===== config.mk =====
export PLATFORM = asap7
export DESIGN_NAME = spi_master
export DESIGN_NICKNAME = d
export VERILOG_FILES = /design/src/rtl/spi_pkg.sv /design/src/rtl/spi_sck_gen.sv /design/src/rtl/spi_master.sv
export SDC_FILE = /design/constraint.sdc
export NUM_CORES = 1
export LEC_CHECK = 0
export CORE_ASPECT_RATIO = 0.75
export CORE_UTILIZATION = 25
export CORNER = BC
export DETAILED_ROUTE_END_ITERATION = 10
export DONT_BUFFER_PORTS = 1
export GPL_TIMING_DRIVEN = 0
export PLACE_DENSITY = 0.39
export SYNTH_ARGS = -nofsm -noshare
export SYNTH_HDL_FRONTEND = slang
export SYNTH_SLANG_ARGS = --single-unit

===== constraint.sdc =====
# times in ps, capacitances in fF
create_clock -name clk -period 188 [get_ports clk]
set_input_delay 9.4 -clock clk [delete_from_list [all_inputs] [get_ports clk]]
set_output_delay 9.4 -clock clk [all_outputs]
set_load 5 [all_outputs]

===== src/rtl/spi_pkg.sv =====
// Shared SPI constants and state encoding for the single-byte SPI initiator.
package spi_pkg;

  localparam int unsigned SPI_WIDTH = 8;
  localparam int unsigned BIT_W     = $clog2(SPI_WIDTH);
  localparam int unsigned HALF_W    = 8;
  localparam int unsigned EDGE_W    = 5;
  localparam int unsigned N_EDGES   = 2 * SPI_WIDTH;

  // Mode defaults shared with the existing SPI slave.
  localparam bit SPI_CPOL_DEF = 1'b0;
  localparam bit SPI_CPHA_DEF = 1'b0;

  typedef enum logic [1:0] {
    ST_IDLE  = 2'd0,
    ST_SETUP = 2'd1,
    ST_XFER  = 2'd2,
    ST_HOLD  = 2'd3
  } spi_state_e;

endpackage


===== src/rtl/spi_sck_gen.sv =====
// Half-period timer and sck toggle flop; flags leading/trailing/last sck edges.
module spi_sck_gen
  import spi_pkg::*;
#(
  parameter bit          CPOL    = SPI_CPOL_DEF,
  parameter int unsigned CLK_DIV = 4
) (
  input  logic clk,
  input  logic rst_n,
  input  logic i_run,
  input  logic i_xfer,
  output logic o_sck,
  output logic o_tick_c,
  output logic o_lead_c,
  output logic o_trail_c,
  output logic o_last_c
);

  logic [HALF_W-1:0] r_half_ct;
  logic [EDGE_W-1:0] r_edge_ct;
  logic              r_sck;
  logic              w_edge;

  assign o_tick_c  = i_run && (r_half_ct == HALF_W'(CLK_DIV - 1));
  assign w_edge    = o_tick_c && i_xfer;
  // The edge about to be generated is odd (leading) when the count so far is even.
  assign o_lead_c  = w_edge && !r_edge_ct[0];
  assign o_trail_c = w_edge && r_edge_ct[0];
  assign o_last_c  = w_edge && (r_edge_ct == EDGE_W'(N_EDGES - 1));
  assign o_sck     = r_sck;

  always_ff @(posedge clk or negedge rst_n) begin
    if (!rst_n) begin
      r_half_ct <= '0;
      r_edge_ct <= '0;
      r_sck     <= CPOL;
    end else begin
      r_half_ct <= (!i_run || o_tick_c) ? '0 : r_half_ct + HALF_W'(1);
      if (!i_xfer) begin
        r_edge_ct <= '0;
        r_sck     <= CPOL;
      end else if (w_edge) begin
        r_edge_ct <= r_edge_ct + EDGE_W'(1);
        r_sck     <= ~r_sck;
      end
    end
  end

endmodule


===== src/rtl/spi_master.sv =====
// Single-byte, MSB-first, full-duplex SPI initiator with start/busy/done handshake.
module spi_master
  import spi_pkg::*;
#(
  parameter bit          CPOL    = SPI_CPOL_DEF,
  parameter bit          CPHA    = SPI_CPHA_DEF,
  parameter int unsigned CLK_DIV = 4
) (
  input  logic                 clk,
  input  logic                 rst_n,
  input  logic                 start,
  input  logic [SPI_WIDTH-1:0] data_in,
  input  logic                 miso,
  output logic                 mosi,
  output logic                 sck,
  output logic                 ss,
  output logic                 busy,
  output logic                 done,
  output logic [SPI_WIDTH-1:0] data_out
);

  if (CLK_DIV < 2 || CLK_DIV > 255) begin : g_bad_clk_div
    $error("spi_master: CLK_DIV must be within 2..255");
  end

  spi_state_e           r_state;
  logic [SPI_WIDTH-1:0] r_tx;
  logic [SPI_WIDTH-1:0] r_rx;
  logic [BIT_W-1:0]     r_bit_ct;
  logic                 r_mosi;
  logic                 r_ss;
  logic                 r_busy;
  logic                 r_done;
  logic [SPI_WIDTH-1:0] r_data_out;

  logic w_run, w_xfer, w_tick, w_lead, w_trail, w_last, w_sample, w_shift;

  assign w_run    = (r_state != ST_IDLE);
  assign w_xfer   = (r_state == ST_XFER);
  assign w_sample = CPHA ? w_trail : w_lead;
  // With CPHA=0 the first bit is presented in SETUP, so the final trailing edge shifts nothing.
  assign w_shift  = CPHA ? w_lead : (w_trail && !w_last);

  spi_sck_gen #(
    .CPOL    (CPOL),
    .CLK_DIV (CLK_DIV)
  ) u_sck_gen (
    .clk       (clk),
    .rst_n     (rst_n),
    .i_run     (w_run),
    .i_xfer    (w_xfer),
    .o_sck     (sck),
    .o_tick_c  (w_tick),
    .o_lead_c  (w_lead),
    .o_trail_c (w_trail),
    .o_last_c  (w_last)
  );

  always_ff @(posedge clk or negedge rst_n) begin
    if (!rst_n) begin
      r_state    <= ST_IDLE;
      r_tx       <= '0;
      r_rx       <= '0;
      r_bit_ct   <= '0;
      r_mosi     <= 1'b0;
      r_ss       <= 1'b1;
      r_busy     <= 1'b0;
      r_done     <= 1'b0;
      r_data_out <= '0;
    end else begin
      r_done <= 1'b0;
      case (r_state)
        ST_IDLE: begin
          if (start) begin
            r_state  <= ST_SETUP;
            r_ss     <= 1'b0;
            r_busy   <= 1'b1;
            r_bit_ct <= BIT_W'(SPI_WIDTH - 1);
            if (CPHA) begin
              r_tx <= data_in;
            end else begin
              r_mosi <= data_in[SPI_WIDTH-1];
              r_tx   <= {data_in[SPI_WIDTH-2:0], 1'b0};
            end
          end
        end
        ST_SETUP: begin
          if (w_tick) r_state <= ST_XFER;
        end
        ST_XFER: begin
          if (w_sample) begin
            r_rx[r_bit_ct] <= miso;
            r_bit_ct       <= r_bit_ct - BIT_W'(1);
          end
          if (w_shift) begin
            r_mosi <= r_tx[SPI_WIDTH-1];
            r_tx   <= {r_tx[SPI_WIDTH-2:0], 1'b0};
          end
          if (w_last) r_state <= ST_HOLD;
        end
        ST_HOLD: begin
          if (w_tick) begin
            r_state    <= ST_IDLE;
            r_ss       <= 1'b1;
            r_busy     <= 1'b0;
            r_done     <= 1'b1;
            r_data_out <= r_rx;
          end
        end
        default: r_state <= ST_IDLE;
      endcase
    end
  end

  assign mosi     = r_mosi;
  assign ss       = r_ss;
  assign busy     = r_busy;
  assign done     = r_done;
  assign data_out = r_data_out;

endmodule


===== asap7_excerpts/config.mk =====
# Some lines of asap7/config.mk
# The design's config.mk overrides what is set with ?=.
export DONT_USE_CELLS          = *x1p*_ASAP7* *xp*_ASAP7*
export DONT_USE_CELLS          += SDF* ICG*
export IO_PLACER_H             ?= M4
export IO_PLACER_V             ?= M5
export MIN_ROUTING_LAYER       ?= M2
export MIN_CLK_ROUTING_LAYER   ?= M4
export MAX_ROUTING_LAYER       ?= M7

===== asap7_excerpts/tech.lef =====
# Some lines of asap7/lef/asap7_tech_1x_201209.lef
LAYER M1
  TYPE ROUTING ;
  DIRECTION VERTICAL ;
  PITCH 0.036 ;
  WIDTH 0.018 ;
END M1
LAYER M2
  TYPE ROUTING ;
  DIRECTION HORIZONTAL ;
  WIDTH 0.018 ;
  PITCH 0.045 0.036 ;
END M2
LAYER M3
  TYPE ROUTING ;
  DIRECTION VERTICAL ;
  PITCH 0.036 ;
  WIDTH 0.018 ;
END M3
LAYER M4
  TYPE ROUTING ;
  DIRECTION HORIZONTAL ;
  PITCH 0.048 ;
  WIDTH 0.024 ;
END M4
LAYER M5
  TYPE ROUTING ;
  DIRECTION VERTICAL ;
  PITCH 0.048 ;
  WIDTH 0.024 ;
END M5
LAYER M6
  TYPE ROUTING ;
  DIRECTION HORIZONTAL ;
  PITCH 0.064 ;
  WIDTH 0.032 ;
END M6
LAYER M7
  TYPE ROUTING ;
  DIRECTION VERTICAL ;
  PITCH 0.064 ;
  WIDTH 0.032 ;
  TYPE ROUTING ;
  DIRECTION VERTICAL ;
END M7
# Some lines of asap7/lef/asap7sc7p5t_28_R_1x_220121a.lef
SITE asap7sc7p5t
  CLASS CORE ;
  SIZE 0.054 BY 0.270 ;
END asap7sc7p5t

===== asap7_excerpts/setRC.tcl =====
# Some lines of asap7/setRC.tcl
# Resistance in kohm and capacitance in fF, per um of wire. Final timing uses extracted values instead.
set_layer_rc -layer M2 -resistance 4.62311E-02 -capacitance 1.84542E-01
set_layer_rc -layer M3 -resistance 3.63251E-02 -capacitance 1.53955E-01
set_layer_rc -layer M4 -resistance 2.03083E-02 -capacitance 1.89434E-01
set_layer_rc -layer M5 -resistance 1.93005E-02 -capacitance 1.71593E-01
set_layer_rc -layer M6 -resistance 1.18619E-02 -capacitance 1.76146E-01
set_layer_rc -layer M7 -resistance 1.25311E-02 -capacitance 1.47030E-01
set_wire_rc -signal -resistance 3.23151E-02 -capacitance 1.73323E-01
set_wire_rc -clock -resistance 5.13971E-02 -capacitance 1.44549E-01

===== asap7_excerpts/cells.lib =====
/* Excerpt of the cell library that the flow read, with its values unchanged. Cells: for some kinds
   of gate, the type with the most total area after synthesis of run 1. Some cells of the worst
   setup path after synthesis of run 1 are included. Delay tables are given for some arcs of that
   path, cut to the rows and columns near its slews and loads. Further tables are examples, with
   their first few index points only. Units and nominal conditions, the same in each file, are given
   once. Everything else is left out. */
/* asap7/lib/NLDM/asap7sc7p5t_INVBUF_RVT_FF_nldm_220122.lib.gz */
library (asap7sc7p5t_INVBUF_RVT_FF_nldm_211120) {
  delay_model : table_lookup;
  capacitive_load_unit (1,ff);
  leakage_power_unit : "1pW";
  time_unit : "1ps";
  voltage_unit : "1V";
  input_threshold_pct_fall : 50;
  input_threshold_pct_rise : 50;
  nom_temperature : 0;
  nom_voltage : 0.77;
  output_threshold_pct_fall : 50;
  output_threshold_pct_rise : 50;
  slew_lower_threshold_pct_fall : 10;
  slew_lower_threshold_pct_rise : 10;
  slew_upper_threshold_pct_fall : 90;
  slew_upper_threshold_pct_rise : 90;
  operating_conditions (PVT_0P77V_0C) {
    process : 1;
    temperature : 0;
    voltage : 0.77;
  }
  lu_table_template (delay_template_7x7_x1) {
    variable_1 : input_net_transition;
    variable_2 : total_output_net_capacitance;
  }
  cell (BUFx6f_ASAP7_75t_R) {
    area : 0.1458;
    pin (Y) {
      direction : output;
      function : "A";
      timing () {
        related_pin : "A";
        timing_sense : positive_unate;
        timing_type : combinational;
        cell_rise (delay_template_7x7_x1) {
          index_1 ("5, 10, 20");
          index_2 ("2.88, 5.76, 11.52");
          values ( \
            "11.1796, 12.8783, 15.8158", \
            "12.7552, 14.4453, 17.3573", \
            "15.2904, 17.0001, 19.9247" \
          );
        }
      }
    }
    pin (A) {
      direction : input;
      capacitance : 1.33316;
    }
  }
  cell (INVx1_ASAP7_75t_R) {
    area : 0.04374;
    leakage_power () {
      value : 32.6162;
    }
    pin (Y) {
      direction : output;
      function : "!A";
    }
    pin (A) {
      direction : input;
      capacitance : 0.683716;
    }
  }
}
/* asap7/lib/NLDM/asap7sc7p5t_OA_RVT_FF_nldm_211120.lib.gz */
library (asap7sc7p5t_OA_RVT_FF_nldm_211120) {
  cell (OA21x2_ASAP7_75t_R) {
    area : 0.10206;
    leakage_power () {
      value : 118.393;
    }
    pin (Y) {
      direction : output;
      function : "(A1 * B) + (A2 * B)";
    }
    pin (A1) {
      direction : input;
      capacitance : 0.618357;
    }
    pin (A2) {
      direction : input;
      capacitance : 0.64849;
    }
    pin (B) {
      direction : input;
      capacitance : 0.636321;
    }
  }
}
/* asap7/lib/NLDM/asap7sc7p5t_SIMPLE_RVT_FF_nldm_211120.lib.gz */
library (asap7sc7p5t_SIMPLE_RVT_FF_nldm_250407) {
  lu_table_template (delay_template_7x7) {
    variable_1 : input_net_transition;
    variable_2 : total_output_net_capacitance;
  }
  cell (AND3x1_ASAP7_75t_R) {
    area : 0.08748;
    cell_leakage_power : 64.4823;
    leakage_power () {
      value : 64.4823;
    }
    pin (Y) {
      direction : output;
      function : "(A * B * C)";
      timing () {
        related_pin : "A";
        timing_sense : positive_unate;
        timing_type : combinational;
        cell_rise (delay_template_7x7) {
          index_1 ("5, 10, 20");
          index_2 ("0.72, 1.44");
          values ( \
            "16.0344, 18.6404", \
            "17.3127, 19.9042", \
            "19.8466, 22.4517" \
          );
        }
      }
      timing () {
        related_pin : "C";
        timing_sense : positive_unate;
        timing_type : combinational;
        cell_rise (delay_template_7x7) {
          index_1 ("20, 40");
          index_2 ("0.72, 1.44");
          values ( \
            "19.0026, 21.6116", \
            "20.7297, 23.4116" \
          );
        }
      }
    }
    pin (A) {
      direction : input;
      capacitance : 0.653322;
    }
    pin (B) {
      direction : input;
      capacitance : 0.612447;
    }
    pin (C) {
      direction : input;
      capacitance : 0.645417;
    }
  }
  cell (AND4x2_ASAP7_75t_R) {
    area : 0.11664;
    pin (Y) {
      direction : output;
      function : "(A * B * C * D)";
      timing () {
        related_pin : "A";
        timing_sense : positive_unate;
        timing_type : combinational;
        cell_rise (delay_template_7x7) {
          index_1 ("10, 20, 40, 80");
          index_2 ("1.44, 2.88");
          values ( \
            "25.0184, 28.2908", \
            "27.6553, 30.9214", \
            "32.4996, 35.8135", \
            "39.3412, 42.6134" \
          );
        }
      }
      timing () {
        related_pin : "C";
        timing_sense : positive_unate;
        timing_type : combinational;
        cell_rise (delay_template_7x7) {
          index_1 ("5, 10, 20");
          index_2 ("1.44, 2.88, 5.76, 11.52");
          values ( \
            "25.9816, 29.2532, 34.5815, 43.5585", \
            "26.7633, 30.035, 35.3594, 44.3391", \
            "28.2123, 31.4812, 36.802, 45.783" \
          );
        }
      }
    }
    pin (A) {
      direction : input;
      capacitance : 0.656848;
    }
    pin (B) {
      direction : input;
      capacitance : 0.613642;
    }
    pin (C) {
      direction : input;
      capacitance : 0.611367;
    }
    pin (D) {
      direction : input;
      capacitance : 0.629098;
    }
  }
  cell (NAND2x1_ASAP7_75t_R) {
    area : 0.08748;
    cell_leakage_power : 73.0228;
    leakage_power () {
      value : 73.0228;
    }
    pin (Y) {
      direction : output;
      function : "(!A) + (!B)";
    }
    pin (A) {
      direction : input;
      capacitance : 1.07898;
    }
    pin (B) {
      direction : input;
      capacitance : 1.08055;
    }
  }
  cell (OR2x2_ASAP7_75t_R) {
    area : 0.08748;
    pin (Y) {
      direction : output;
      function : "(A) + (B)";
      timing () {
        related_pin : "B";
        timing_sense : positive_unate;
        timing_type : combinational;
        cell_rise (delay_template_7x7) {
          index_1 ("5, 10");
          index_2 ("1.44, 2.88");
          values ( \
            "13.5232, 15.8733", \
            "15.043, 17.3886" \
          );
        }
      }
    }
    pin (A) {
      direction : input;
      capacitance : 0.574119;
    }
    pin (B) {
      direction : input;
      capacitance : 0.572042;
    }
  }
}
/* asap7/lib/NLDM/asap7sc7p5t_SEQ_RVT_FF_nldm_220123.lib */
library (asap7sc7p5t_SEQ_RVT_FF_nldm_220123) {
  lu_table_template (delay_template_7x7) {
    variable_1 : input_net_transition;
    variable_2 : total_output_net_capacitance;
  }
  power_lut_template (passive_power_template_7x1) {
    variable_1 : input_transition_time;
  }
  cell (DFFASRHQNx1_ASAP7_75t_R) {
    area : 0.37908;
    leakage_power () {
      value : 190.671;
    }
    pin (QN) {
      direction : output;
      function : "IQN";
      timing () {
        related_pin : "CLK";
        timing_sense : non_unate;
        timing_type : rising_edge;
        cell_rise (delay_template_7x7) {
          index_1 ("5, 10, 20");
          index_2 ("2.88, 5.76");
          values ( \
            "46.3054, 55.9834", \
            "47.8334, 57.5094", \
            "50.5411, 60.2201" \
          );
        }
      }
    }
    pin (CLK) {
      direction : input;
      capacitance : 0.503152;
      internal_power () {
        when : "(!D * !RESETN * !SETN * !QN)";
        rise_power (passive_power_template_7x1) {
          index_1 ("5, 10");
          values ( \
            "0.3345, 0.32966" \
          );
        }
      }
    }
    pin (D) {
      direction : input;
      capacitance : 0.623429;
    }
    pin (RESETN) {
      direction : input;
      capacitance : 0.802909;
    }
    pin (SETN) {
      direction : input;
      capacitance : 1.16446;
    }
    ff (IQN,IQNN) {
      clear : "!SETN";
      clocked_on : "CLK";
      next_state : "!D";
      preset : "!RESETN";
    }
  }
}

---- Yosys cells after proc, flatten, opt, wreduce, memory -nomap -nowiden ----
Index checks and enable logic that the tools add are counted.
Widths: inputs -> output; s select.
storage, ports and cells
  input port bits ......................... 12
  output and inout port bits .............. 13
  register bits after elaboration ......... 47
cells by class
  bitwise operators ....................... 1
  order comparisons ....................... 2
  reduce and logical (&&, ||, !) cells .... 21
  multiplexer cells ....................... 30
  add/subtract/negate cells ............... 3
  equality and inequality tests ........... 12
operator list
  kind                 count
  $mux 8               3
  $pmux 8 s2           1
  $mux 1               11
  $mux 5               2
  $ne 2x2->1 const B   5
  $reduce_and 3->1     3
  $add 8x1->8 const B  1
  $bwmux 8             1
  $eq 8x2->1 const B   1
  $mux 2               4
  $pmux 2 s4           1
  $logic_and 1x1->1    7
  $mux 3               2
  $pmux 1 s2           3
  $pmux 3 s2           1
  $reduce_bool 2->1    3
  $add 5x1->5 const B  1
  $eq 5x4->1 const B   1
  $eq 2x2->1 const B   2
  $lt 3x4->1 const B   1
  $ne 2x1->1 const B   2
  $reduce_and 2->1     2
  $reduce_and 4->1     1
  $demux 1 s3          1
  7 further kinds      9

---- Logic depth before layout (Yosys ltp) ----
Gate-level depths: netlist of run 1.
  word-level depth ........................ 8
  depth in mapped cells ................... 7
  depth with buffers taken out ............ 6

---- By module ----
From an unflattened synthesis of run 1, not the netlist that was laid out.
unflattened totals
  cells, all modules ...................... 235
  area, all modules ....................... 35.808 sq um
modules (own cells, without submodules)
  module       sequential area each (sq um)  area each (sq um)  instances  cells each
  spi_master   12.131                        24.786             1          169
  spi_sck_gen  5.307                         11.022             1          66

---- Worst setup path before layout of run 1 ----
No wires, ideal clock.
  path type ............................... register to register
  start ................................... register u_sck_gen.r_half_ct[4]
  end ..................................... register r_rx[6]
  stages on the path, launching flop included .. 7
  path buffers ............................ 1
  required time ........................... 173.4 ps
  arrival time ............................ 180.7 ps
  slack ................................... -7.2 ps
  path through ............................ DFFASRHQNx1 -> AND4x2 -> AND3x1 -> BUFx6f -> AND4x2 -> AND3x1 -> OR2x2
on the way
  cells in the longest elaborated chain, start to end .. 5
ends and longest elaborated chain
  element                         RTL line           source
  start: declaration              spi_sck_gen.sv:19  logic [HALF_W-1:0] r_half_ct;
  start signal: assignment        spi_sck_gen.sv:38  r_half_ct <= (!i_run || o_tick_c) ? '0 : r_half_ct + HALF_W'(1);
  $eq 8x2->1                      spi_sck_gen.sv:24  assign o_tick_c = i_run && (r_half_ct == HALF_W'(CLK_DIV - 1));
  $logic_and 1x1->1               spi_sck_gen.sv:24
  $logic_and 1x1->1               spi_sck_gen.sv:25  assign w_edge = o_tick_c && i_xfer;
  $logic_and 1x1->1               spi_sck_gen.sv:27  assign o_lead_c = w_edge && !r_edge_ct[0];
  $reduce_and 2->1 (no line)      --
  end signal: indexed assignment  spi_master.sv:92   r_rx[r_bit_ct] <= miso;
  end: declaration                spi_master.sv:28   logic [SPI_WIDTH-1:0] r_rx;
No other way between the ends.
A chain may end at the register's enable or synchronous reset.

---- Final worst setup path of run 1 ----
  start ................................... register r_state[1]
  end ..................................... register u_sck_gen.r_edge_ct[3]
on the way
  cells in the longest elaborated chain, start to end .. 4
  elaborated cells on any way between the ends .. 6
  those cells by class .................... eq/ne (2); mux (1); reduce/logical (3)
ends and longest elaborated chain
  element                   RTL line           source
  start: declaration        spi_master.sv:26   spi_state_e r_state;
  start signal: assignment  spi_master.sv:61   r_state <= ST_IDLE;
  start signal: assignment  spi_master.sv:75   r_state <= ST_SETUP;
  start signal: assignment  spi_master.sv:88   if (w_tick) r_state <= ST_XFER;
  $reduce_bool 2->1         spi_master.sv:38   assign w_run = (r_state != ST_IDLE);
  $logic_and 1x1->1         spi_sck_gen.sv:24
  $logic_and 1x1->1         spi_sck_gen.sv:25
  $ne 2x2->1 (no line)      --
  end signal: assignment    spi_sck_gen.sv:43  r_edge_ct <= r_edge_ct + EDGE_W'(1);
  end: declaration          spi_sck_gen.sv:20  logic [EDGE_W-1:0] r_edge_ct;
Several ways; a longest one is shown, not always the timed one.

---- Cells and area after synthesis of run 1, for the excerpt's cell types ----
instances and area
  cell type                      count  area (sq um)
  DFFASRHQNx1                    46     17.438
  NAND2x1                        26     2.274
  OA21x2                         19     1.939
  AND3x1                         18     1.575
  INVx1                          26     1.137
  BUFx6f                         4      0.583
  OR2x2                          6      0.525
  AND4x2                         4      0.467
  types not in the excerpt (21)  72     7.275
  total                          221    33.213

---- Cell delays on the worst setup path before layout of run 1 ----
No wires, ideal clock.
launch
  path type ............................... register to register
  clock arrival at the launching flip-flop .. 0.0 ps
arc by arc
  cell type    arc        edges         slew at the input (ps)  fanout  load capacitance (fF)  cell delay (ps)  output arrival (ps)
  DFFASRHQNx1  CLK -> QN  rise -> rise  0.0                     4       3.42                   46.6             46.6
  AND4x2       A -> Y     rise -> rise  30.5                    2       2.07                   31.6             78.2
  AND3x1       A -> Y     rise -> rise  14.2                    1       1.33                   20.6             98.8
  BUFx6f       A -> Y     rise -> rise  13.0                    9       6.23                   15.4             114.2
  AND4x2       C -> Y     rise -> rise  9.7                     6       5.20                   34.3             148.5
  AND3x1       C -> Y     rise -> rise  23.7                    1       0.57                   18.8             167.3
  OR2x2        B -> Y     rise -> rise  8.9                     1       0.62                   13.4             180.7
end of the path
  arrival time ............................ 180.7 ps
  required time ........................... 173.4 ps
  slack ................................... -7.2 ps

==> flow_summary.json, run 1 <==
{
  "die_x_um": 15.3,
  "drt_first_pass_iters": 3,
  "core_um2": 129,
  "max-cap-violations": 0,
  "dieArea_um2": 183,
  "tightest_slew_ps": 165,
  "hold_path_class": "primary input to asynchronous set/reset pin",
  "crit_fanout": 4,
  "cts_root_buf": "BUFx4",
  "synth_warnings": 1,
  "report.final.slew_viol_count": 0,
  "rsz0062_at_grt": "true",
  "initial_core_util_pct": 25.8,
  "dpl.hpwl_um": 420,
  "grt_max_degree": 47,
  "startpoint_type": "flop",
  "synth_seq_area_share_pct": 52.5,
  "syn2layout_area_growth_pct": 28.1,
  "end_kind": "flop",
  "numCtsBuffers": 5,
  "crit_type": "flop to flop",
  "drt_wl_total_um": 651,
  "arrival_ps": 223,
  "cts_tree": "built",
  "finalNonFillerCells": 392,
  "slowest_stage": "DFFASRHQNx1",
  "setup-tns-final_ps": -30.3,
  "required_ps": 219,
  "grt_pass1_wl_mm": 1.06,
  "first_global_vias": 2128,
  "violations": "negative hold slack, negative setup slack",
  "drcViolationCount": 0,
  "worstPathCellList": "BUFx6f -> AOI211x1 -> NAND3x2 -> BUFx3 -> OR4x1 -> XOR2x2 -> AND2x2",
  "grt_remaining_overflow": 0,
  "gp_congestion": 0.531,
  "layout_common_cells": "DFFASRHQNx1 (46), TIEHIx1 (46), NAND2x1 (26)",
  "die_h_um": 12.0,
  "syn_avg_cell_area_um2": 0.150,
  "finalSetupViolations": 12,
  "fmax_ghz": 5.20,
  "status": "finished, violations left",
  "drtIter0Drc": 64,
  "io_pins": 25,
  "slew_headroom_pct": 48.6,
  "place_area_um2": 37.3,
  "drive_above_1_share_pct": 34.7,
  "vias_per_cell": 5.76,
  "cts_buffer_depth": 2,
  "final.min_clock_period_ps": 192,
  "ir_worst_vdd_uv": 7030,
  "clkTransAtPathRegs_ps": 21,
  "num-fill-cells": 652,
  "p_per_area_nw_per_um2": 38500,
  "cts_sinks": 46,
  "cts.htree.levels": 2,
  "dp.cells": 338,
  "whs_ps": -2.02,
  "n_antenna_cell": 0,
  "fin_crit_sh_pct": 102,
  "setup_ws_ps": -4.35,
  "rows": 36,
  "grt_usage_pct": 4.53,
  "ant_nets": 0,
  "wl_per_cell_um": 1.66,
  "synth_seq_cells": 46,
  "num_vias": 2258,
  "portBuffers": 0,
  "p_leak_nw": 22.0,
  "design_area_um2": 42.6,
  "synth_cells": 221,
  "clock_latency_ps": 44,
  "hold_viol": 1,
  "nNetsFinal": 331,
  "syn_area_um2": 33.2,
  "critical-path-max-stage-delay_ps": 44,
  "finalClockSkew_ps": 3.02,
  "synth.distinct_cells": 29
}
[path summary, 6_finish.rpt]
path	from	slack, ps	cells after the start	end
setup / recovery	r_state[1]$_DFFE_PN0P_	-4	7	u_sck_gen.r_edge_ct[3]$_DFFE_PN0P_
hold / removal	rst_n	-2	2	r_tx[4]$_DFFE_PN0P_
setup reg to reg	r_state[1]$_DFFE_PN0P_	-4	7	u_sck_gen.r_edge_ct[3]$_DFFE_PN0P_
hold reg to reg	r_rx[2]$_DFFE_PN0P_	41	1	r_rx[2]$_DFFE_PN0P_
max in group asynchronous	rst_n	128	2	ss$_DFFE_PN1P_
min in group clk	data_in[4]	2	5	r_tx[5]$_DFFE_PN0P_
[per-layer routing]
layer | wire [um] | GRT usage [%] | vias to the layer above
M1 | - | - | 882
M2 | 317 | 11.6 | 1294
M3 | 281 | 7.93 | 63
M4 | 34 | 1.59 | 19
M5 | 17 | 1.28 | 0
M6 | 0 | 0 | 0
M7 | 0 | 0 | -
[cells by family (layout without fill, tap and decap cells)]
| group | count (synthesis) | in the layout | share of synthesized area, % |
|---|---|---|---|
| and+or+nand+nor | 89 | 89 | 24.5 |
| buffers and inverters | 35 | 89 | 6.37 |
| xor gates and xnor gates | 4 | 4 | 1.93 |
| AOI/OAI and AO/OA | 46 | 46 | 14.5 |
| DFF | 46 | 46 | 52.5 |
| other | 1 | 46 | 0.132 |
[what timing repair did]
| action | 4_1_cts | 5_1_grt |
|---|---|---|
| hold buffers | 24 | 0 |
| endpoints found under the setup margin | 32 | 33 |
| pin swaps | 10 | 6 |
| endpoints found under the hold margin | 65 | 0 |
| setup buffers | 20 | 1 |
| cloned | 3 | 0 |
| resized for setup | 17 | 6 |
[flip-flops by register name (all words and copies together) (netlist names)]
| signal | flops |
|---|---|
| r_state | 2 |
| data_out | 8 |
| r_tx | 7 |
| r_rx | 8 |
| r_bit_ct | 3 |
| done | 1 |
| mosi | 1 |
| u_sck_gen.o_sck | 1 |
| busy | 1 |
| u_sck_gen.r_edge_ct | 5 |
| u_sck_gen.r_half_ct | 8 |
| ss | 1 |
[cell usage after synthesis]
cell | n | area (um^2)
OR3x2 | 1 | 0.102
INVx3 | 1 | 0.0729
OA33x2 | 1 | 0.146
OR5x1 | 2 | 0.233
OAI21x1 | 4 | 0.467
BUFx2 | 2 | 0.146
DFFASRHQNx1 | 46 | 17.4
AO21x1 | 12 | 1.05
BUFx6f | 4 | 0.583
OR3x1 | 8 | 0.700
OA21x2 | 19 | 1.94
XOR2x2 | 3 | 0.481
AO32x1 | 1 | 0.117
AND4x2 | 4 | 0.467
AOI211x1 | 1 | 0.175
OR4x1 | 3 | 0.306
AND5x1 | 2 | 0.233
INVx1 | 26 | 1.14
XNOR2x2 | 1 | 0.160
BUFx3 | 2 | 0.175
TIEHIx1 | 1 | 0.0437
NAND3x1 | 1 | 0.160
OA211x2 | 1 | 0.117
AOI21x1 | 7 | 0.816
AND2x2 | 7 | 0.612
AND3x1 | 18 | 1.57
NOR2x1 | 11 | 0.962
OR2x2 | 6 | 0.525
NAND2x1 | 26 | 2.27
[cell type report]
class | count | area (um^2) | share of cell area (%)
flip-flops and latches | 46 | 17.4 | 41.0
multi-input cells | 139 | 13.8 | 32.5
repair buffers | 47 | 4.05 | 9.52
well taps | 72 | 2.10 | 4.93
tie cells | 46 | 2.01 | 4.73
inverters | 27 | 1.27 | 2.98
clock buffers | 7 | 0.919 | 2.16
plain buffers | 6 | 0.744 | 1.75
repair inverters | 1 | 0.102 | 0.240
clock inverters | 1 | 0.0875 | 0.206
[where the power goes]
| group | switching (mW) | internal, mW |
|---|---|---|
| Combinational | 0.432 | 0.384 |
| Sequential | 0.0810 | 0.490 |
| Clock | 0.126 | 0.127 |
| Total | 0.639 | 1.00 |
[critical path: cells and delay by family, from the launching register on]
kind / cells / cell delay [ps]
AO/OA/AOI/OAI: 1 / 23
XOR/XNOR: 1 / 25
buffers and inverters: 2 / 33
flip-flops: 1 / 44
AND/OR/NAND/NOR: 3 / 54
[through the flow]
step | hold WS, ps | setup slack (ps) | power (mW) | utilization, %
floorplan | -16.4 | -5.77 | 1.21 | -
global placement | -6.38 | -14.5 | 1.28 | 29.0
detailed placement | -6.29 | -14.1 | 1.28 | 29.0
CTS | 0.602 | -10.2 | 1.66 | 33.1
global route | 1.13 | -9.06 | 1.70 | 33.1
finish | -2.02 | -4.35 | 1.64 | 33.1
No activity file was read; power rests on OpenSTA's default activity.
==> inputs of run 2 (changes only) <==
==> constraint.sdc (replaced) <==
# times in ps, capacitances in fF
create_clock -name clk -period 188 [get_ports clk]
set_input_delay 18.8 -clock clk [delete_from_list [all_inputs] [get_ports clk]]
set_output_delay 18.8 -clock clk [all_outputs]
set_load 5 [all_outputs]
==> run 2 against run 1 <==
  * The flow finishes with violations (negative setup slack)
  * Power decreased by 0.19%
  * Non-clock buffer count decreased by 3
  * Sequential share of layout area increased by 0.21 points
  * Clock power about the same
  * Utilization decreased by 0.17 points
  * Critical endpoint unchanged
  * Highest routed layer unchanged
==> flow_summary.json, run 2 (synthesized netlist as in run 1, its figures left out) <==
{
  "cts_buffer_depth": 2,
  "rsz0062_at_grt": "true",
  "power_frac_seq_pct": 34.9,
  "clock_latency_ps": 44,
  "wl_m3_um": 278,
  "status": "finished, violations left",
  "rows": 36,
  "numCtsBuffers": 5,
  "drt_wl_total_um": 655,
  "finalSetupViolations": 11,
  "m2_length_um": 325,
  "arrival_ps": 223,
  "power.internal_mw": 0.999,
  "report.final.slew_viol_count": 0,
  "num_vias": 2250,
  "clkTransAtPathRegs_ps": 21,
  "p_sw_mw": 0.638,
  "fmax_ghz": 5.20,
  "drive_above_1_share_pct": 34.1,
  "startpoint_type": "flop",
  "hold_viol": 0,
  "cts_root_buf": "BUFx4",
  "ir_worst_vdd_uv": 7030,
  "crit_fanout": 4,
  "cp_top_family": "simple AND/OR/NAND/NOR gates",
  "r2r_start": "r_state[1]$_DFFE_PN0P_",
  "end_kind": "flop",
  "design_area_um2": 42.3,
  "tightest_slew_ps": 161,
  "max-cap-violations": 0,
  "setup-tns-final_ps": -30.7,
  "power_frac_clock_pct": 15.5,
  "cts_sinks": 46,
  "worstPathCellList": "BUFx6f -> AOI211x1 -> NAND3x2 -> BUFx3 -> OR4x1 -> XOR2x2 -> AND2x2",
  "drt_first_pass_iters": 2,
  "grt_remaining_overflow": 0,
  "n_antenna_cell": 0,
  "place_area_um2": 37.3,
  "combinationalPowerShare_pct": 49.6,
  "layout_common_cells": "DFFASRHQNx1 (46), TIEHIx1 (46), NAND2x1 (26)",
  "reg2reg_setup_slack_ps": -4,
  "drcViolationCount": 0,
  "die_h_um": 12.0,
  "place_ws_ps": -14.1,
  "violations": "negative setup slack",
  "dieArea_um2": 183,
  "critical-path-max-stage-delay_ps": 44,
  "vias_per_cell": 5.78,
  "crit_type": "flop to flop",
  "cts_tree": "built",
  "fin_crit_sh_pct": 102,
  "p_leak_nw": 21.9,
  "final_util_pct": 32.9,
  "syn2layout_area_growth_pct": 27.5,
  "grt_max_degree": 47,
  "cts.htree.levels": 2,
  "nNetsFinal": 328,
  "grt_pass1_wl_mm": 1.06,
  "reg2reg_to": "u_sck_gen.r_edge_ct[3]$_DFFE_PN0P_",
  "die_x_um": 15.3,
  "slew_headroom_pct": 49.6,
  "gp_congestion": 0.531,
  "wl_per_cell_um": 1.68,
  "drtIter0Drc": 47,
  "slowest_stage": "DFFASRHQNx1",
  "dpl.hpwl_um": 420,
  "grt_usage_pct": 4.54,
  "setup_ws_ps": -4.48,
  "r2r_cells": 7,
  "final.min_clock_period_ps": 192,
  "first_global_vias": 2125,
  "required_ps": 219,
  "hold_path_class": "primary input to asynchronous set/reset pin",
  "initial_core_util_pct": 25.8,
  "portBuffers": 0,
  "p_per_area_nw_per_um2": 38700,
  "whs_ps": 0.360,
  "wl_m4_um": 33,
  "finalClockSkew_ps": 3.11,
  "core_um2": 129,
  "ant_nets": 0,
  "p_sw_share_pct": 39.0,
  "io_pins": 25,
  "path_buf_inv": 2
}
==> run 2: cell types whose count changed in the layout (fill, tap and decap cells not counted), sizes merged <==
cell	change
BUF	-3
==> run 2: worst max path at each step <==
stage	from	endpoint	slack, ps	cells after the start
floorplan	u_sck_gen.r_half_ct[4]$_DFF_PN0_	r_rx[6]$_DFFE_PN0P_	-6	6
global placement	r_state[0]$_DFFE_PN0P_	r_tx[4]$_DFFE_PN0P_	-15	6
detailed placement	u_sck_gen.r_half_ct[0]$_DFF_PN0_	r_rx[6]$_DFFE_PN0P_	-14	6
CTS	u_sck_gen.r_half_ct[3]$_DFF_PN0_	r_rx[6]$_DFFE_PN0P_	-10	6
global route	r_state[1]$_DFFE_PN0P_	u_sck_gen.r_edge_ct[3]$_DFFE_PN0P_	-9	7
finish	r_state[1]$_DFFE_PN0P_	u_sck_gen.r_edge_ct[3]$_DFFE_PN0P_	-4	7
==> run 2: layer usage <==
metal,vias to the layer above,part of all wire [%],global-route usage [%]
M1,876,-,-
M2,1289,50,11.8
M3,66,42,7.81
M4,19,5.0,1.59
M5,0,2.6,1.28
M6,0,0,0
M7,-,0,0
==> run 2: layout make-up <==
type	instances	area [um^2]
Fill cell	649	86.3
Timing Repair inverter	1	0.102
Tie cell	46	2.01
Timing Repair Buffer	44	3.83
Sequential cell	46	17.4
Multi-Input combinational cell	139	13.8
Tap cell	72	2.10
Inverter	27	1.27
Clock buffer	7	0.919
Clock inverter	1	0.0875
Buffer	6	0.744
==> run 2: power groups by stage <==
stage	Sequential (mW)	Combinational (mW)	Clock, mW
after floorplan	0.582	0.632	0
after global placement	0.593	0.687	0
after detailed placement	0.592	0.688	0
after global routing	0.579	0.852	0.270
after CTS	0.570	0.824	0.262
final	0.572	0.812	0.253
==> run 2: repair_timing <==
item	CTS	global route
setup buffers	20	1
gates resized for setup	17	6
endpoints found under the setup margin	32	33
hold endpoints to repair	63	0
pin swaps	10	6
hold buffers	21	0
gates cloned	3	0
==> run 2: worst reg2reg max path: stages, from the launching register on <==
cell and delay, ps:
DFFASRHQNx1 44, BUFx6f 16, AOI211x1 23, NAND3x2 27, BUFx3 18, OR4x1 13, XOR2x2 25, AND2x2 14
==> run 2: per-stage QoR <==
step | power [mW] | std cells
after floorplan | 1.21 | 266
after global placement | 1.28 | 338
after detailed placement | 1.28 | 338
after CTS | 1.66 | 390
after global routing | 1.70 | 389
final | 1.64 | 389
==> inputs of run 3 (changes only) <==
--- a/config.mk
+++ b/config.mk
@@ -5,13 +5,12 @@
 export SDC_FILE = /design/constraint.sdc
 export NUM_CORES = 1
 export LEC_CHECK = 0
-export CORE_ASPECT_RATIO = 0.75
 export CORE_UTILIZATION = 25
 export CORNER = BC
 export DETAILED_ROUTE_END_ITERATION = 10
 export DONT_BUFFER_PORTS = 1
 export GPL_TIMING_DRIVEN = 0
-export PLACE_DENSITY = 0.39
+export PLACE_DENSITY = 0.38
 export SYNTH_ARGS = -nofsm -noshare
 export SYNTH_HDL_FRONTEND = slang
 export SYNTH_SLANG_ARGS = --single-unit
==> constraint.sdc (replaced) <==
# times in ps, capacitances in fF
create_clock -name clk -period 180 [get_ports clk]
set_input_delay 18 -clock clk [delete_from_list [all_inputs] [get_ports clk]]
set_output_delay 18 -clock clk [all_outputs]
set_load 5 [all_outputs]
==> run 3 against run 2 <==
  * Utilization increased by 0.35 points
  * Worst hold slack improved by 3.2 ps
  * Via count decreased by 1.5%
  * Power increased by 2.8%
  * Combinational power increased by 7.1%
  * Global-route usage increased by 0.078 points
  * The flow still finishes with violations (negative setup slack)
  * Design area increased by 2.0%
==> flow_summary.json, run 3 (synthesized netlist as in run 1, its figures left out) <==
{
  "cts_tree": "built",
  "drt_first_pass_iters": 3,
  "power.internal_mw": 1.01,
  "portBuffers": 0,
  "drive_above_1_share_pct": 35.4,
  "drt_wl_total_um": 644,
  "status": "finished, violations left",
  "report.final.slew_viol_count": 0,
  "ir_worst_vdd_uv": 5960,
  "wl_per_cell_um": 1.60,
  "n_antenna_cell": 0,
  "nNetsFinal": 330,
  "startpoint_type": "flop",
  "core_um2": 130,
  "combinationalPowerShare_pct": 51.7,
  "p_per_area_nw_per_um2": 39000,
  "cts.htree.levels": 2,
  "hold_path_class": "primary input to flop",
  "grt_remaining_overflow": 0,
  "end_kind": "flop",
  "dpl.hpwl_um": 423,
  "fin_crit_sh_pct": 108,
  "drtIter0Drc": 64,
  "vias_per_cell": 5.50,
  "drcViolationCount": 0,
  "violations": "negative setup slack",
  "crit_type": "flop to flop",
  "cts_root_buf": "BUFx4",
  "power_frac_seq_pct": 35.3,
  "power_frac_clock_pct": 13.0,
  "finalClockSkew_ps": 2.82,
  "syn2layout_area_growth_pct": 30.1,
  "gp_congestion": 0.508,
  "initial_core_util_pct": 25.6,
  "die_h_um": 13.5,
  "grt_max_degree": 47,
  "numCtsBuffers": 5,
  "slew_headroom_pct": 48.6,
  "rsz0062_at_grt": "true",
  "finalSetupViolations": 28,
  "cts_sinks": 46,
  "hold_viol": 0,
  "crit_fanout": 4,
  "first_global_vias": 2066,
  "die_x_um": 13.5,
  "finalNonFillerCells": 403,
  "grt_pass1_wl_mm": 1.02,
  "dieArea_um2": 183,
  "clock_latency_ps": 45,
  "ant_nets": 0,
  "arrival_ps": 227,
  "fmax_ghz": 5.12,
  "max-cap-violations": 0,
  "grt_usage_pct": 4.62,
  "p_sw_mw": 0.677,
  "cts_buffer_depth": 2,
  "num_vias": 2216,
  "rows": 42,
  "clkTransAtPathRegs_ps": 22,
  "dp.cells": 350,
  "layout_common_cells": "DFFASRHQNx1 (46), TIEHIx1 (46), INVx1 (24), BUFx2 (24), NAND2x1 (23)",
  "setup-tns-final_ps": -203,
  "p_leak_nw": 22.1,
  "p_sw_share_pct": 40.2,
  "setup_ws_ps": -15.2,
  "tightest_slew_ps": 165,
  "required_ps": 212,
  "final.min_clock_period_ps": 195,
  "io_pins": 25
}
-- run 3: worst max-delay path, stage by stage, from the launching register on --
cell	delay, ps
DFFASRHQNx1	48
AND4x2	31
NAND3x1	15
BUFx3	17
OR4x1	30
XOR2x2	26
AND2x2	14
-- run 3: power by group through the flow --
stage	clock, mW	combinational (mW)	sequential [mW]
after global placement	0	0.721	0.619
after detailed placement	0	0.721	0.619
after global routing	0.239	0.913	0.603
final	0.219	0.870	0.594
after floorplan	0	0.664	0.608
after CTS	0.227	0.855	0.596
-- run 3: metrics by stage --
stage / instance area, um^2 / util, % / power, mW / hold WS (ps) / setup slack, ps
after floorplan: 35.3 / - / 1.27 / -7.79 / -13.6
after global placement: 37.7 / 29.1 / 1.34 / 2.36 / -22.3
after detailed placement: 37.7 / 29.1 / 1.34 / 2.26 / -22.5
after CTS: 42.3 / 32.6 / 1.68 / 2.71 / -15.1
after global routing: 43.2 / 33.3 / 1.76 / 1.99 / -18.6
final: 43.2 / 33.3 / 1.68 / 3.58 / -15.2
-- run 3: worst paths after layout --
path,start,to,slack [ps],cells after the start
worst max-delay path,u_sck_gen.r_half_ct[6]$_DFF_PN0_,u_sck_gen.r_edge_ct[3]$_DFFE_PN0P_,-15,6
worst min-delay path,miso,r_rx[4]$_DFFE_PN0P_,4,3
worst max register to register,u_sck_gen.r_half_ct[6]$_DFF_PN0_,u_sck_gen.r_edge_ct[3]$_DFFE_PN0P_,-15,6
worst min register to register,r_rx[2]$_DFFE_PN0P_,r_rx[2]$_DFFE_PN0P_,42,1
max in group asynchronous,rst_n,ss$_DFFE_PN1P_,114,2
min in group asynchronous,rst_n,data_out[2]$_DFFE_PN0P_,5,2
-- run 3: area by class of cell --
class	count	area, um^2
fill	673	86.6
sequential	46	17.4
multi-input combinational	139	14.2
timing repair buffer	44	3.99
tap	84	2.45
tie	46	2.01
inverter	27	1.25
buffer	8	1.02
clock buffer	5	0.510
clock inverter	3	0.248
timing repair inverter	1	0.0583
-- run 3: layer usage --
layer  track usage [%]  wire length, um
M2                10.4              282
M3                8.74              306
M4                1.57               32
M5                1.96               24
M6                   0                0
M7                   0                0
-- run 3: what timing repair did --
item                                    in CTS  in global routing
endpoints found under the setup margin      36                 39
resized for setup                           13                  5
endpoints found under the hold margin       63                  1
hold buffers                                21                  1
cloned                                       1                  1
pin swaps                                    8                  0
setup buffers                               17                  4
